**src/rtl/fetch_pkg.sv**
```systemverilog
// Shared definitions for the instruction-fetch sequencer: FSM encoding,
// the canonical NOP word and a PC-width helper.
package fetch_pkg;

  typedef enum logic [1:0] {
    ST_BOOT = 2'd0,
    ST_RUN  = 2'd1,
    ST_HALT = 2'd2
  } state_e;

  // addi x0, x0, 0
  localparam logic [31:0] NOP = 32'h00000013;

  // Byte PC width for a given ROM word-address width.
  function automatic int pc_width(input int addr_w);
    return addr_w + 2;
  endfunction

endpackage

```
**src/rtl/fetch_queue.sv**
```systemverilog
// Two-entry FIFO of {pc, instr}. Slot 0 is always the head, so the head
// fields come straight from flops and hold still while nothing pops.
// flush wins over push and pop; a pop on an empty queue is ignored.
module fetch_queue #(
  parameter int DW = 32,
  parameter int PW = 10
) (
  input  logic          clk,
  input  logic          rst_n,
  input  logic          push_i,
  input  logic [PW-1:0] push_pc_i,
  input  logic [DW-1:0] push_instr_i,
  input  logic          pop_i,
  input  logic          flush_i,
  output logic [PW-1:0] head_pc_o,
  output logic [DW-1:0] head_instr_o,
  output logic [1:0]    count_o,
  output logic          full_o,
  output logic          empty_o
);

  logic [PW-1:0] pc_q    [2];
  logic [PW-1:0] pc_d    [2];
  logic [DW-1:0] instr_q [2];
  logic [DW-1:0] instr_d [2];
  logic [1:0]    count_q;
  logic [1:0]    count_d;
  logic          do_pop;

  // Next-state of slots and occupancy; head stays in slot 0.
  always_comb begin
    pc_d    = pc_q;
    instr_d = instr_q;
    count_d = count_q;
    do_pop  = pop_i && (count_q != 2'd0);
    if (flush_i) begin
      count_d = 2'd0;
    end else begin
      case ({push_i, do_pop})
        2'b11: begin
          if (count_q == 2'd1) begin
            pc_d[0]    = push_pc_i;
            instr_d[0] = push_instr_i;
          end else begin
            pc_d[0]    = pc_q[1];
            instr_d[0] = instr_q[1];
            pc_d[1]    = push_pc_i;
            instr_d[1] = push_instr_i;
          end
        end
        2'b10: begin
          pc_d[count_q[0]]    = push_pc_i;
          instr_d[count_q[0]] = push_instr_i;
          count_d             = count_q + 2'd1;
        end
        2'b01: begin
          pc_d[0]    = pc_q[1];
          instr_d[0] = instr_q[1];
          count_d    = count_q - 2'd1;
        end
        default: ;
      endcase
    end
  end

  // Slot and occupancy registers.
  always_ff @(posedge clk or negedge rst_n) begin
    if (!rst_n) begin
      pc_q[0]    <= '0;
      pc_q[1]    <= '0;
      instr_q[0] <= '0;
      instr_q[1] <= '0;
      count_q    <= 2'd0;
    end else begin
      pc_q    <= pc_d;
      instr_q <= instr_d;
      count_q <= count_d;
    end
  end

  assign head_pc_o    = pc_q[0];
  assign head_instr_o = instr_q[0];
  assign count_o      = count_q;
  assign full_o       = (count_q == 2'd2);
  assign empty_o      = (count_q == 2'd0);

endmodule

```
**src/rtl/fetch_ctrl.sv**
```systemverilog
// Instruction-fetch sequencer: owns the PC, addresses the combinational
// text ROM and buffers {pc, instr} in a 2-entry queue for IF/ID.
// Handshake: the head transfers on a cycle where ifid_valid && ifid_ready;
// while ifid_valid && !ifid_ready the ifid_* outputs hold unchanged.
// Optional build macro FETCH_ZERO_HALT_EN: a zero fetched word halts
// fetching and only a redirect leaves HALT.
module fetch_ctrl
  import fetch_pkg::*;
#(
  parameter int                    DATA_WIDTH = 32,
  parameter int                    ADDR_WIDTH = 8,
  parameter logic [ADDR_WIDTH+1:0] RESET_PC   = '0
) (
  input  logic                  clk,
  input  logic                  rst_n,
  output logic [ADDR_WIDTH-1:0] imem_addr,
  input  logic [DATA_WIDTH-1:0] imem_data,
  input  logic                  redirect_valid,
  input  logic [ADDR_WIDTH+1:0] redirect_pc,
  input  logic                  halt_req,
  output logic                  ifid_valid,
  input  logic                  ifid_ready,
  output logic [DATA_WIDTH-1:0] ifid_instr,
  output logic [ADDR_WIDTH+1:0] ifid_pc,
  output logic                  halted,
  output logic [1:0]            dbg_state
);

  localparam int            PW       = pc_width(ADDR_WIDTH);
  localparam logic [PW-1:0] PC_STEP  = PW'(4);
  localparam logic [PW-1:0] PC_RESET = {RESET_PC[PW-1:2], 2'b00};

  state_e        state_q;
  state_e        state_d;
  logic [PW-1:0] pc_q;
  logic [PW-1:0] pc_d;

  logic          q_full;
  logic          q_empty;
  logic [1:0]    q_count_unused;
  logic [1:0]    unused_redirect_lsb;
  logic          pop;
  logic          space;
  logic          redir;
  logic          fetch_ok;
  logic          push;
  logic          zero_stop;

  assign unused_redirect_lsb = redirect_pc[1:0];

  assign ifid_valid = !q_empty;
  assign pop        = ifid_valid && ifid_ready;
  assign space      = !q_full || pop;
  assign redir      = redirect_valid && (state_q != ST_BOOT);
  assign fetch_ok   = (state_q == ST_RUN) && !redirect_valid && space;

`ifdef FETCH_ZERO_HALT_EN
  assign zero_stop = fetch_ok && (imem_data == '0);
`else
  assign zero_stop = 1'b0;
`endif
  assign push = fetch_ok && !zero_stop;

  // Next state and next PC; redirect has priority over sequential fetch.
  always_comb begin
    state_d = state_q;
    pc_d    = pc_q;
    if (redir) begin
      pc_d = {redirect_pc[PW-1:2], 2'b00};
    end else if (push) begin
      pc_d = pc_q + PC_STEP;
    end
    case (state_q)
      ST_BOOT: state_d = ST_RUN;
      ST_RUN: begin
        if (halt_req || zero_stop) begin
          state_d = ST_HALT;
        end
      end
      ST_HALT: begin
`ifdef FETCH_ZERO_HALT_EN
        if (redirect_valid) begin
          state_d = ST_RUN;
        end
`else
        if (!halt_req || redirect_valid) begin
          state_d = ST_RUN;
        end
`endif
      end
      default: state_d = ST_BOOT;
    endcase
  end

  // FSM state and PC registers.
  always_ff @(posedge clk or negedge rst_n) begin
    if (!rst_n) begin
      state_q <= ST_BOOT;
      pc_q    <= PC_RESET;
    end else begin
      state_q <= state_d;
      pc_q    <= pc_d;
    end
  end

  fetch_queue #(
    .DW (DATA_WIDTH),
    .PW (PW)
  ) u_queue (
    .clk          (clk),
    .rst_n        (rst_n),
    .push_i       (push),
    .push_pc_i    (pc_q),
    .push_instr_i (imem_data),
    .pop_i        (pop),
    .flush_i      (redir),
    .head_pc_o    (ifid_pc),
    .head_instr_o (ifid_instr),
    .count_o      (q_count_unused),
    .full_o       (q_full),
    .empty_o      (q_empty)
  );

  assign imem_addr = pc_q[PW-1:2];
  assign halted    = (state_q == ST_HALT);
  assign dbg_state = state_q;

endmodule

```
**config.mk**
```make
export PLATFORM = ihp-sg13g2
export DESIGN_NAME = fetch_ctrl
export DESIGN_NICKNAME = d
export VERILOG_FILES = /design/src/rtl/fetch_pkg.sv /design/src/rtl/fetch_queue.sv /design/src/rtl/fetch_ctrl.sv
export SDC_FILE = /design/constraint.sdc
export NUM_CORES = 1
export LEC_CHECK = 0
export BUFFER_PORTS_ARGS = -buffer_cell sg13g2_buf_4
export CAP_MARGIN = 10
export CORE_ASPECT_RATIO = 1.4
export CORE_MARGIN = 22
export CORE_UTILIZATION = 57
export CTS_CLUSTER_DIAMETER = 60
export DETAILED_ROUTE_END_ITERATION = 12
export HOLD_SLACK_MARGIN = 0.12
export PLACE_DENSITY = 0.83
export SYNTH_ARGS = -nofsm -noshare
export SYNTH_HDL_FRONTEND = slang
export SYNTH_HIERARCHICAL = 1
export SYNTH_SLANG_ARGS = --single-unit
```
**constraint.sdc**
```tcl
create_clock -name clk -period 2.5 [get_ports clk]
set_clock_uncertainty 0.05 [all_clocks]
set_input_delay 0.25 -clock clk [delete_from_list [all_inputs] [get_ports clk]]
set_output_delay 0.25 -clock clk [all_outputs]
set_load 0.01 [all_outputs]
```
==> results of run 1 <==
-- state kept, by name (all words and copies together), names as in the netlist --
name / flops
u_queue/head_pc_o: 10
u_queue/instr_q: 32
dbg_state: 2
u_queue/pc_q: 10
u_queue/count_o: 2
u_queue/head_instr_o: 32
pc_q: 8
-- through the flow --
| stage | area [sq um] | hold WS [ns] | total power [W] |
|---|---|---|---|
| 2_1_floorplan | 9520 | 0.258 | 0.00462 |
| 6_report | 11800 | 0.143 | 0.00669 |
| 3_5_place_dp | 10500 | 0.272 | 0.00526 |
| 4_1_cts | 11800 | 0.129 | 0.00671 |
| 3_3_place_gp | 10500 | 0.269 | 0.00516 |
| 5_1_grt | 11800 | 0.146 | 0.00702 |
-- worst max-delay path by stage --
stage / to / slack, ns
floorplan: u_queue/head_instr_o[10] / 0.72
global placement: u_queue/head_instr_o[24] / 0.50
detailed placement: u_queue/head_instr_o[29] / 0.42
CTS: u_queue/head_instr_o[29] / 0.42
global route: u_queue/head_instr_o[28] / 0.16
finish: u_queue/head_instr_o[28] / 0.38
-- final cells by class --
type	instances	area (sq um)
fill	707	4580
sequential	96	4700
clock buffer	17	749
multi-input combinational	328	3700
timing repair buffer	206	2550
tie	6	43.5
inverter	14	76.2
-- where the power goes --
group | total, W | internal (W) | switching (W)
clock | 0.00139 | 0.000957 | 0.000438
sequential | 0.00338 | 0.00303 | 0.000347
combinational | 0.00191 | 0.00102 | 0.000897
-- synth_stat cells, types with 2 or more instances --
cell type,instances,area (sq um)
buf_1,58,421
nand4_1,3,32.7
nor2b_1,46,417
o21ai_1,56,508
inv_1,14,76.2
buf_8,9,212
buf_2,10,90.7
and2_1,43,390
mux2_1,42,762
nor2_1,6,43.5
buf_4,6,87.1
nand2b_1,5,45.4
buf_16,4,181
nand2_1,11,79.8
dfrbpq_1,96,4700
a221oi_1,44,639
nor2b_2,2,25.4
a21o_1,4,50.8
a22oi_1,45,488
a21oi_1,7,63.5
nand3_1,7,63.5
-- cells by family after synthesis --
| logic type | after synthesis | synth area share [%] |
|---|---|---|
| xor gates and xnor gates | 2 | 0.306 |
| muxes | 42 | 8.04 |
| DFF | 96 | 49.6 |
| buffers and inverters | 101 | 11.3 |
| and+or+nand+nor | 127 | 12.1 |
| other | 1 | 0.0766 |
| AOI/OAI and AO/OA | 157 | 18.6 |
-- worst min-delay path: cells and delay by family --
family                 cells  cell delay (ns)
AO/OA/AOI/OAI              1             0.04
buffers and inverters      1             0.06
AND/OR/NAND/NOR            2             0.10
-- metal layers --
layer | global-route usage, % | part of all wire, %
Metal4 | 0.321 | 5.2
Metal2 | 25.0 | 55
Metal3 | 12.3 | 40
Metal5 | 0 | 0.13
-- timing repair --
action                     in CTS  in global routing
resized for setup               0                  0
hold buffers                   37                  0
hold endpoints to repair       71                  0
setup endpoints to repair       0                  0
==> summary.md, run 1 <==
| Metric | Value |
|---|---|
| Status | finished, violations left |
| Violated checks | max-fanout violations |
| # diodes | 0 |
| Metal3 Wirelength | 7730 um |
| Number of iterations in the first detailed-routing pass | 4 |
| Placer Congestion | 0.566 |
| Initial Utilization | 57.8% |
| Largest net degree at the start of global routing | 17 |
| Max-fanout violation count | 1 |
| Mean area per synthesized cell | 18.0 sq um |
| Detailed-route wire length per cell | 29.2 um |
| Initial antenna violation count | 0 |
| Setup slack, reg-to-reg | 0.38 ns |
| Via/cell ratio | 6.79 |
| Detail Route Antenna Nets | 0 |
| Final Max Slew Viols | 0 |
| Commonest non-fill, non-tap cell in the layout | buf_4 |
| Worst path bufs/invs | 3 |
| Taps Inserted | 0 |
| RSZ-0062 raised after global routing | no |
| Total gr overflow | 0 |
| Worst skew pair latency | 0.30 ns |
| Top_reg_cell synth | dfrbpq_1 |
| Finished Layout Cells | 667 |
| Final min period | 2.12 ns |
| Nature of the critical path endpoint | flop |
| Sequential fraction of the synthesis area | 49.6% |
| Die Y-Extent | 197 um |
| Crit. path cell count | 11 |
| Largest stage delay on the critical path | 0.24 ns |
| Setup Fix Bufs, Post-CTS | 0 |
| Die ar. | 30100 sq um |
| Fin util | 72.1% |
| IO buf count | 98 |
| Share of layout cells above drive strength 1 | 18.6% |
| Max cap viols | 0 |
| Final Hold Fails | 0 |
| Crit-path max FO | 8 |
| Initial drt markers | 347 |
| Setup Viol. Count Final | 0 |
| Wl on Metal2 | 10700 um |
| CTS H-tree depth | 4 |
| Worst slew pin tran | 0.367 ns |
| Most frequent cells in the layout | 98 x buf_4, 96 x dfrbpq_1, 67 x buf_1 |
| Hold Path Depth | 4 |
| Worst-path clk slew | 0.03 ns |
| First-pass GRT wire length | 31000 um |
| Total track usage | 9.01% |
| Die Wd | 153 um |
| Yosys reg bits | 96 |
| Setup CP Type | flop to flop |
| DRC | 0 |
| Critical-path top delay cell | dfrbpq_1 |
| Placed cells | 613 |
| Reg2reg start | u_queue/count_o[0] |
| Total negative slack | 0 ns |
| Worst slack, placed | 0.424 ns |
| Yosys cell types | 29 |
| Nets | 716 |
| Routed WL | 19500 um |
| Hold wc startpoint | redirect_pc[2] |
| Syn. warnings | 4 |
| Clock buffer depth | 2 |
| CTS tree | built |
| Cell Rows | 40 |
| Worst Hold Path EP | pc_q[2] |
| Area delta synth->final | 24.7% |
| Core area | 16400 sq um |
| Pleak | 397 nW |
| Worst reg2reg path depth | 11 |
| Power per cell area | 566 nW/um^2 |
| CTS Sinks | 96 |
| Delay-heaviest family, CP | simple AND/OR/NAND/NOR gates |
| Number of global-route vias before repair | 4533 |
| Cell Area, Synth | 9480 sq um |
| Mapped Cells | 526 |
| DP HPWL | 14600 um |
| Clk root buf | buf_8 |
| HP Class | input port to flop |
| Relative slew slack | 85.4% |
| Maximum vdd drop | 8.33 mV |
| CP required | 2.62 ns |
| Tcrit/Tclk final | 84.6% |
| Final WS setup | 0.384 ns |
| Worst setup startpoint | u_queue/count_o[0] |
| Clock buffer count from CTS | 17 |
| Reg2reg end | u_queue/head_instr_o[28] |
| Vias | 4530 |
| Routed wl Metal4 | 1020 um |
| Ports | 101 |
| Critical path cell sequence | nor2_1 -> nand2b_1 -> nand2_1 -> nand2_1 -> inv_1 -> nor2b_2 -> o21ai_1 -> buf_1 -> buf_1 -> a221oi_1 -> o21ai_1 |
| Max Clk Rate | 473 MHz |
| WP data arrival | 2.23 ns |
| CP startpoint kind | flop |
Power figures use the tool's default switching activity.
==> run 2, diff against run 1 <==
- CORE_UTILIZATION: 57 -> 51
- PLACE_DENSITY: 0.83 -> 0.78
- clock period: 2.5 -> 1.87 ns (I/O delays scaled with it)
==> run 2 against run 1 <==
Compared with the run above: highest routed layer is now Metal4; critical path depth unchanged; the run still ends with max-fanout violations unresolved; clock power increased by 35%; sequential share of layout area decreased by 0.73 points; cell count increased by 2.1%; combinational power increased by 37%; clock-buffer cell count unchanged; maximum frequency increased by 22%; setup slack got worse by 0.25 ns; die area increased by 8.7%; via count increased by 2.2%; sequential power increased by 34%; critical path type unchanged; register-to-register slack got worse by 0.25 ns.
==> summary.md, run 2 (same netlist as run 1, synthesis figures left out) <==
| Metric | Value |
|---|---|
| Setup Viol. Count Final | 0 |
| Critical-path top delay cell | dfrbpq_1 |
| Final Max Slew Viols | 0 |
| Pleak | 501 nW |
| # diodes | 0 |
| Initial antenna violation count | 0 |
| Number of iterations in the first detailed-routing pass | 4 |
| Setup Fix Bufs, Post-CTS | 0 |
| DP HPWL | 15000 um |
| Nets | 730 |
| Vias | 4628 |
| CP required | 1.98 ns |
| Placed cells | 621 |
| Clock buffer count from CTS | 17 |
| Detail Route Antenna Nets | 0 |
| Status | finished, violations left |
| Design Area, Final | 12000 sq um |
| Critical path cell sequence | nor2_1 -> nand2b_1 -> nand2_1 -> nand2_1 -> inv_1 -> nor2b_2 -> o21ai_1 -> buf_1 -> buf_1 -> a221oi_1 -> o21ai_1 |
| Area delta synth->final | 27.0% |
| Tcrit/Tclk final | 93.1% |
| Detailed-route wire length per cell | 29.5 um |
| CTS Sinks | 96 |
| Taps Inserted | 0 |
| Finished Layout Cells | 681 |
| Total negative slack | 0 ns |
| CP startpoint kind | flop |
| Power per cell area | 748 nW/um^2 |
| Delay-heaviest family, CP | simple AND/OR/NAND/NOR gates |
| Initial Utilization | 52.1% |
| Multi-input combinational cell area | 3710 sq um |
| Worst-path clk slew | 0.03 ns |
| Crit-path max FO | 8 |
| Worst slew pin tran | 0.248 ns |
| WP data arrival | 1.85 ns |
| Share of layout cells above drive strength 1 | 20.7% |
| CTS tree | built |
| Violated checks | max-fanout violations |
| Worst path bufs/invs | 3 |
| Routed WL | 20100 um |
| Via/cell ratio | 6.80 |
| Core area | 18200 sq um |
| HP Class | input port to flop |
| Placer Congestion | 0.531 |
| Fillers | 824 |
| Max Clk Rate | 575 MHz |
| Final Hold Fails | 0 |
| IO buf count | 98 |
| Max-fanout violation count | 1 |
| Commonest non-fill, non-tap cell in the layout | buf_4 |
| Ports | 101 |
| Die ar. | 32700 sq um |
| Tot Pwr | 0.00900 W |
| Largest net degree at the start of global routing | 17 |
| Die Wd | 159 um |
| Nature of the critical path endpoint | flop |
| Clock buffer depth | 2 |
| Initial drt markers | 380 |
| DRC | 0 |
| Maximum vdd drop | 7.51 mV |
| Relative slew slack | 90.1% |
| First-pass GRT wire length | 31100 um |
| Cell Rows | 42 |
| CTS H-tree depth | 4 |
| Number of global-route vias before repair | 4483 |
| Area after detailed placement | 10600 sq um |
| Final hold slack | 0.140 ns |
| Setup CP Type | flop to flop |
| Worst skew pair latency | 0.30 ns |
| Reg area | 4700 sq um |
| Clk root buf | buf_8 |
| Largest stage delay on the critical path | 0.23 ns |
| Die Y-Extent | 205 um |
| Total gr overflow | 0 |
| Total track usage | 8.36% |
| RSZ-0062 raised after global routing | no |
| Final min period | 1.74 ns |
| Most frequent cells in the layout | 101 x buf_4, 96 x dfrbpq_1, 60 x buf_1 |
| Max cap viols | 0 |
[run 2: final cells by class]
class | count | share of cell area, %
sequential | 96 | 39.1
clock buffer | 17 | 6.22
tie | 6 | 0.362
multi-input combinational | 328 | 30.8
timing repair buffer | 220 | 22.9
inverter | 14 | 0.633
[run 2: worst paths after layout]
path	end	cells past startpoint	startpoint	slack [ns]
setup / recovery	u_queue/head_instr_o[25]	11	u_queue/count_o[1]	0.13
max in group asynchronous	u_queue/head_pc_o[0]	5	rst_n	0.78
min in group asynchronous	u_queue/pc_q[3]	2	rst_n	0.42
setup reg to reg	u_queue/head_instr_o[25]	11	u_queue/count_o[1]	0.13
hold reg to reg	u_queue/instr_q[18]	1	u_queue/instr_q[18]	0.28
hold / removal	pc_q[6]	4	redirect_valid	0.14
[run 2: per-stage QoR]
stage | worst slack, ns | utilization [%]
after floorplan | 0.0921 | -
after global placement | 0.157 | 58.1
after detailed placement | 0.0546 | 58.1
after CTS | 0.0519 | 66.1
after global routing | 0.000971 | 66.1
final | 0.130 | 66.1
[run 2: repair_timing]
action	4_1_cts	5_1_grt
endpoints found under the hold margin	78	0
gates resized for setup	0	4
hold buffers	43	0
endpoints found under the setup margin	0	22
[run 2: power by group]
part           switching (W)  internal, W
Clock               0.000591      0.00128
Combinational        0.00121      0.00140
Sequential          0.000467      0.00405
[run 2: metal layers]
metal   track usage [%]  wire (um)  share of wire [%]
Metal5                0          0                  0
Metal4                0        949                4.7
Metal3             11.4       8050                 40
Metal2             23.6      11100                 55
[run 2: worst min-delay path: cells and delay by family]
family / cells / cell delay, ns
buffers and inverters: 1 / 0.07
and+or+nand+nor: 3 / 0.18
==> run 3, diff against run 2 <==
- ABC_AREA: default -> 1
- PLACE_DENSITY: 0.78 -> 0.79
==> run 3 against run 2 <==
Compared with the run above: the run still ends with max-fanout violations unresolved; total power rose by 0.86%; cell count grew 5.3%; setup slack better by 0.085 ns; utilization up 2.0 points; combinational power increased by 5%; global-route usage shrank 0.14 points; non-clock buffer count fell by 6; critical path type unchanged; highest routed layer is now Metal5.
==> summary.md, run 3 <==
| Metric | Value |
|---|---|
| Fillers | 799 |
| Routed WL | 18300 um |
| CTS tree | built |
| CTS H-tree depth | 4 |
| Critical path cell sequence | inv_1 -> nor2_1 -> nor2b_1 -> nor3_2 -> inv_1 -> nand2_2 -> nand2_1 -> buf_1 -> buf_1 -> nand3_1 -> nand2_1 -> nand2_1 -> nand2_1 |
| DRC | 0 |
| Fin util | 68.1% |
| Number of global-route vias before repair | 4424 |
| Clock buffer count from CTS | 17 |
| Sw power | 0.00234 W |
| Area delta synth->final | 32.3% |
| Commonest non-fill, non-tap cell in the layout | nand2_1 |
| Final Hold Fails | 0 |
| Worst slew pin tran | 0.242 ns |
| Total negative slack | 0 ns |
| Critical-path top delay cell | dfrbpq_1 |
| Setup CP Type | flop to flop |
| Reg2reg end | u_queue/head_instr_o[3] |
| HP Class | input port to asynchronous set/reset pin |
| Cell Area, Synth | 8850 sq um |
| Worst setup startpoint | u_queue/count_o[1] |
| Power per cell area | 776 nW/um^2 |
| Max cap viols | 0 |
| Initial drt markers | 212 |
| Worst skew pair latency | 0.29 ns |
| Setup slack, reg-to-reg | 0.21 ns |
| Worst reg2reg path depth | 13 |
| Yosys cell types | 22 |
| Die ar. | 31000 sq um |
| Routed wl Metal4 | 874 um |
| Reg2reg start | u_queue/count_o[1] |
| RSZ-0062 raised after global routing | no |
| Final Max Slew Viols | 0 |
| Worst-path clk slew | 0.03 ns |
| Clock buffer depth | 2 |
| Share of layout cells above drive strength 1 | 19.1% |
| Initial antenna violation count | 0 |
| Sequential fraction of the synthesis area | 53.2% |
| Max-fanout violation count | 1 |
| Mean area per synthesized cell | 15.8 sq um |
| Core area | 17200 sq um |
| Top sig layer | Metal5 |
| Area leader, netlist | dfrbpq_1 |
| Via/cell ratio | 5.89 |
| WP data arrival | 1.78 ns |
| Ports | 101 |
| Mapped Cells | 560 |
| Final min period | 1.66 ns |
| CP startpoint kind | flop |
| First-pass GRT wire length | 29000 um |
| Taps Inserted | 0 |
| Comb power frac | 30.1% |
| Detailed-route wire length per cell | 25.5 um |
| Switch share | 25.8% |
| Final hold slack | 0.171 ns |
| Vias | 4223 |
| Nature of the critical path endpoint | flop |
| Most frequent cells in the layout | 183 x nand2_1, 102 x buf_4, 96 x dfrbpq_1 |
| Most frequent cells after synthesis | 183 x nand2_1, 96 x dfrbpq_1, 94 x nand3_1, 61 x buf_1, 42 x mux2_1 |
| Placer Congestion | 0.539 |
| Yosys reg bits | 96 |
| Nets | 766 |
| Count leader, synth | nand2_1 |
| Metal3 Wirelength | 7150 um |
| Initial Utilization | 51.5% |
| Synth area leaders | dfrbpq_1 53%, nand2_1 15%, nand3_1 9.6% |
| Syn. warnings | 4 |
| Setup Viol. Count Final | 0 |
| Violated checks | max-fanout violations |
| IO buf count | 98 |
| Maximum vdd drop | 9.17 mV |
| CTS Sinks | 96 |
| Cell Rows | 41 |
| Relative slew slack | 90.4% |
| # diodes | 0 |
| Clk root buf | buf_8 |
| Number of iterations in the first detailed-routing pass | 4 |
| Pleak | 445 nW |
| Clk pwr share | 20.4% |
| Cell Int Power | 0.00674 W |
| Crit-path max FO | 8 |
| Max Clk Rate | 604 MHz |
| Detail Route Antenna Nets | 0 |
| Top_reg_cell synth | dfrbpq_1 |
| Largest net degree at the start of global routing | 17 |
| Largest stage delay on the critical path | 0.21 ns |
| Die Wd | 155 um |
| Total gr overflow | 0 |
| Setup Fix Bufs, Post-CTS | 0 |
| Total track usage | 8.23% |
| Status | finished, violations left |
| CP required | 1.99 ns |
| Die Y-Extent | 200 um |
| Tcrit/Tclk final | 88.5% |
| Most used cell, CP | nand2_1 |
| Register share of total power | 49.4% |
| Top cell type's share of synthesized area | 53.2% |
| DP HPWL | 13800 um |
| Wl on Metal2 | 10200 um |
## run 3: cell count changes in the layout (fill, tap and decap cells not counted), sizes merged, moves of 6 or more
cell,delta
nand2,+174
nand3,+87
a221oi,-44
nor2b,-44
and2,-43
o21ai,-43
a22oi,-40
buf,-6
## run 3: power by group through the flow
stage | Clock, W | Sequential [W] | Combinational (W)
6_report | 0.00185 | 0.00449 | 0.00274
5_1_grt | 0.00194 | 0.00457 | 0.00306
4_1_cts | 0.00188 | 0.00449 | 0.00276
3_5_place_dp | 0 | 0.00451 | 0.00267
3_3_place_gp | 0 | 0.00447 | 0.00259
2_1_floorplan | 0 | 0.00437 | 0.00175
## run 3: cell type report
class / count / area, sq um / area share [%]
sequential: 96 / 4700 / 40.2
timing repair buffer: 214 / 2700 / 23.1
tie: 4 / 29.0 / 0.248
multi-input combinational: 369 / 3420 / 29.3
clock buffer: 17 / 749 / 6.40
inverter: 17 / 98.0 / 0.837
## run 3: critical path: cells and delay by family, from the launching register on
| kind | cells | cell delay, ns |
|---|---|---|
| buffers and inverters | 4 | 0.52 |
| DFF | 1 | 0.21 |
| and+or+nand+nor | 9 | 0.76 |
## run 3: logic make-up (layout without fill, tap and decap cells)
group,count (synthesis),count (layout),share of synthesized area (%)
simple gates,298,298,26.9
flops,96,96,53.2
buf+inv,94,248,8.12
mux,42,42,8.62
compound gates,28,28,2.97
other cells,1,4,0.0821
xor+xnor,1,1,0.164
## run 3: how the worst max path moves through the flow
| stage | end | depth (start not counted) |
|---|---|---|
| floorplan | u_queue/head_pc_o[2] | 14 |
| global placement | u_queue/pc_q[2] | 9 |
| detailed placement | u_queue/head_instr_o[30] | 13 |
| CTS | u_queue/head_instr_o[14] | 13 |
| global route | u_queue/head_instr_o[3] | 13 |
| finish | u_queue/head_instr_o[3] | 13 |
## run 3: metal layers
| layer | global-route usage, % | up-vias |
|---|---|---|
| Metal1 | - | 2186 |
| Metal4 | 0.194 | 2 |
| Metal3 | 11.3 | 143 |
| Metal2 | 22.9 | 1892 |
| Metal5 | 0 | - |
## run 3: per-stage QoR
step	std cells	total power, W	worst slack, ns	cell area, sq um
after floorplan	563	0.00612	0.422	8870
after global placement	657	0.00706	0.212	10200
after detailed placement	657	0.00718	0.143	10200
after CTS	717	0.00913	0.134	11700
after global routing	717	0.00958	0.0108	11700
final	717	0.00908	0.215	11700
## run 3: what timing repair did
action,in CTS,in global routing
gates resized for setup,0,1
endpoints found under the hold margin,73,0
hold buffers,43,0
setup endpoints to repair,0,25
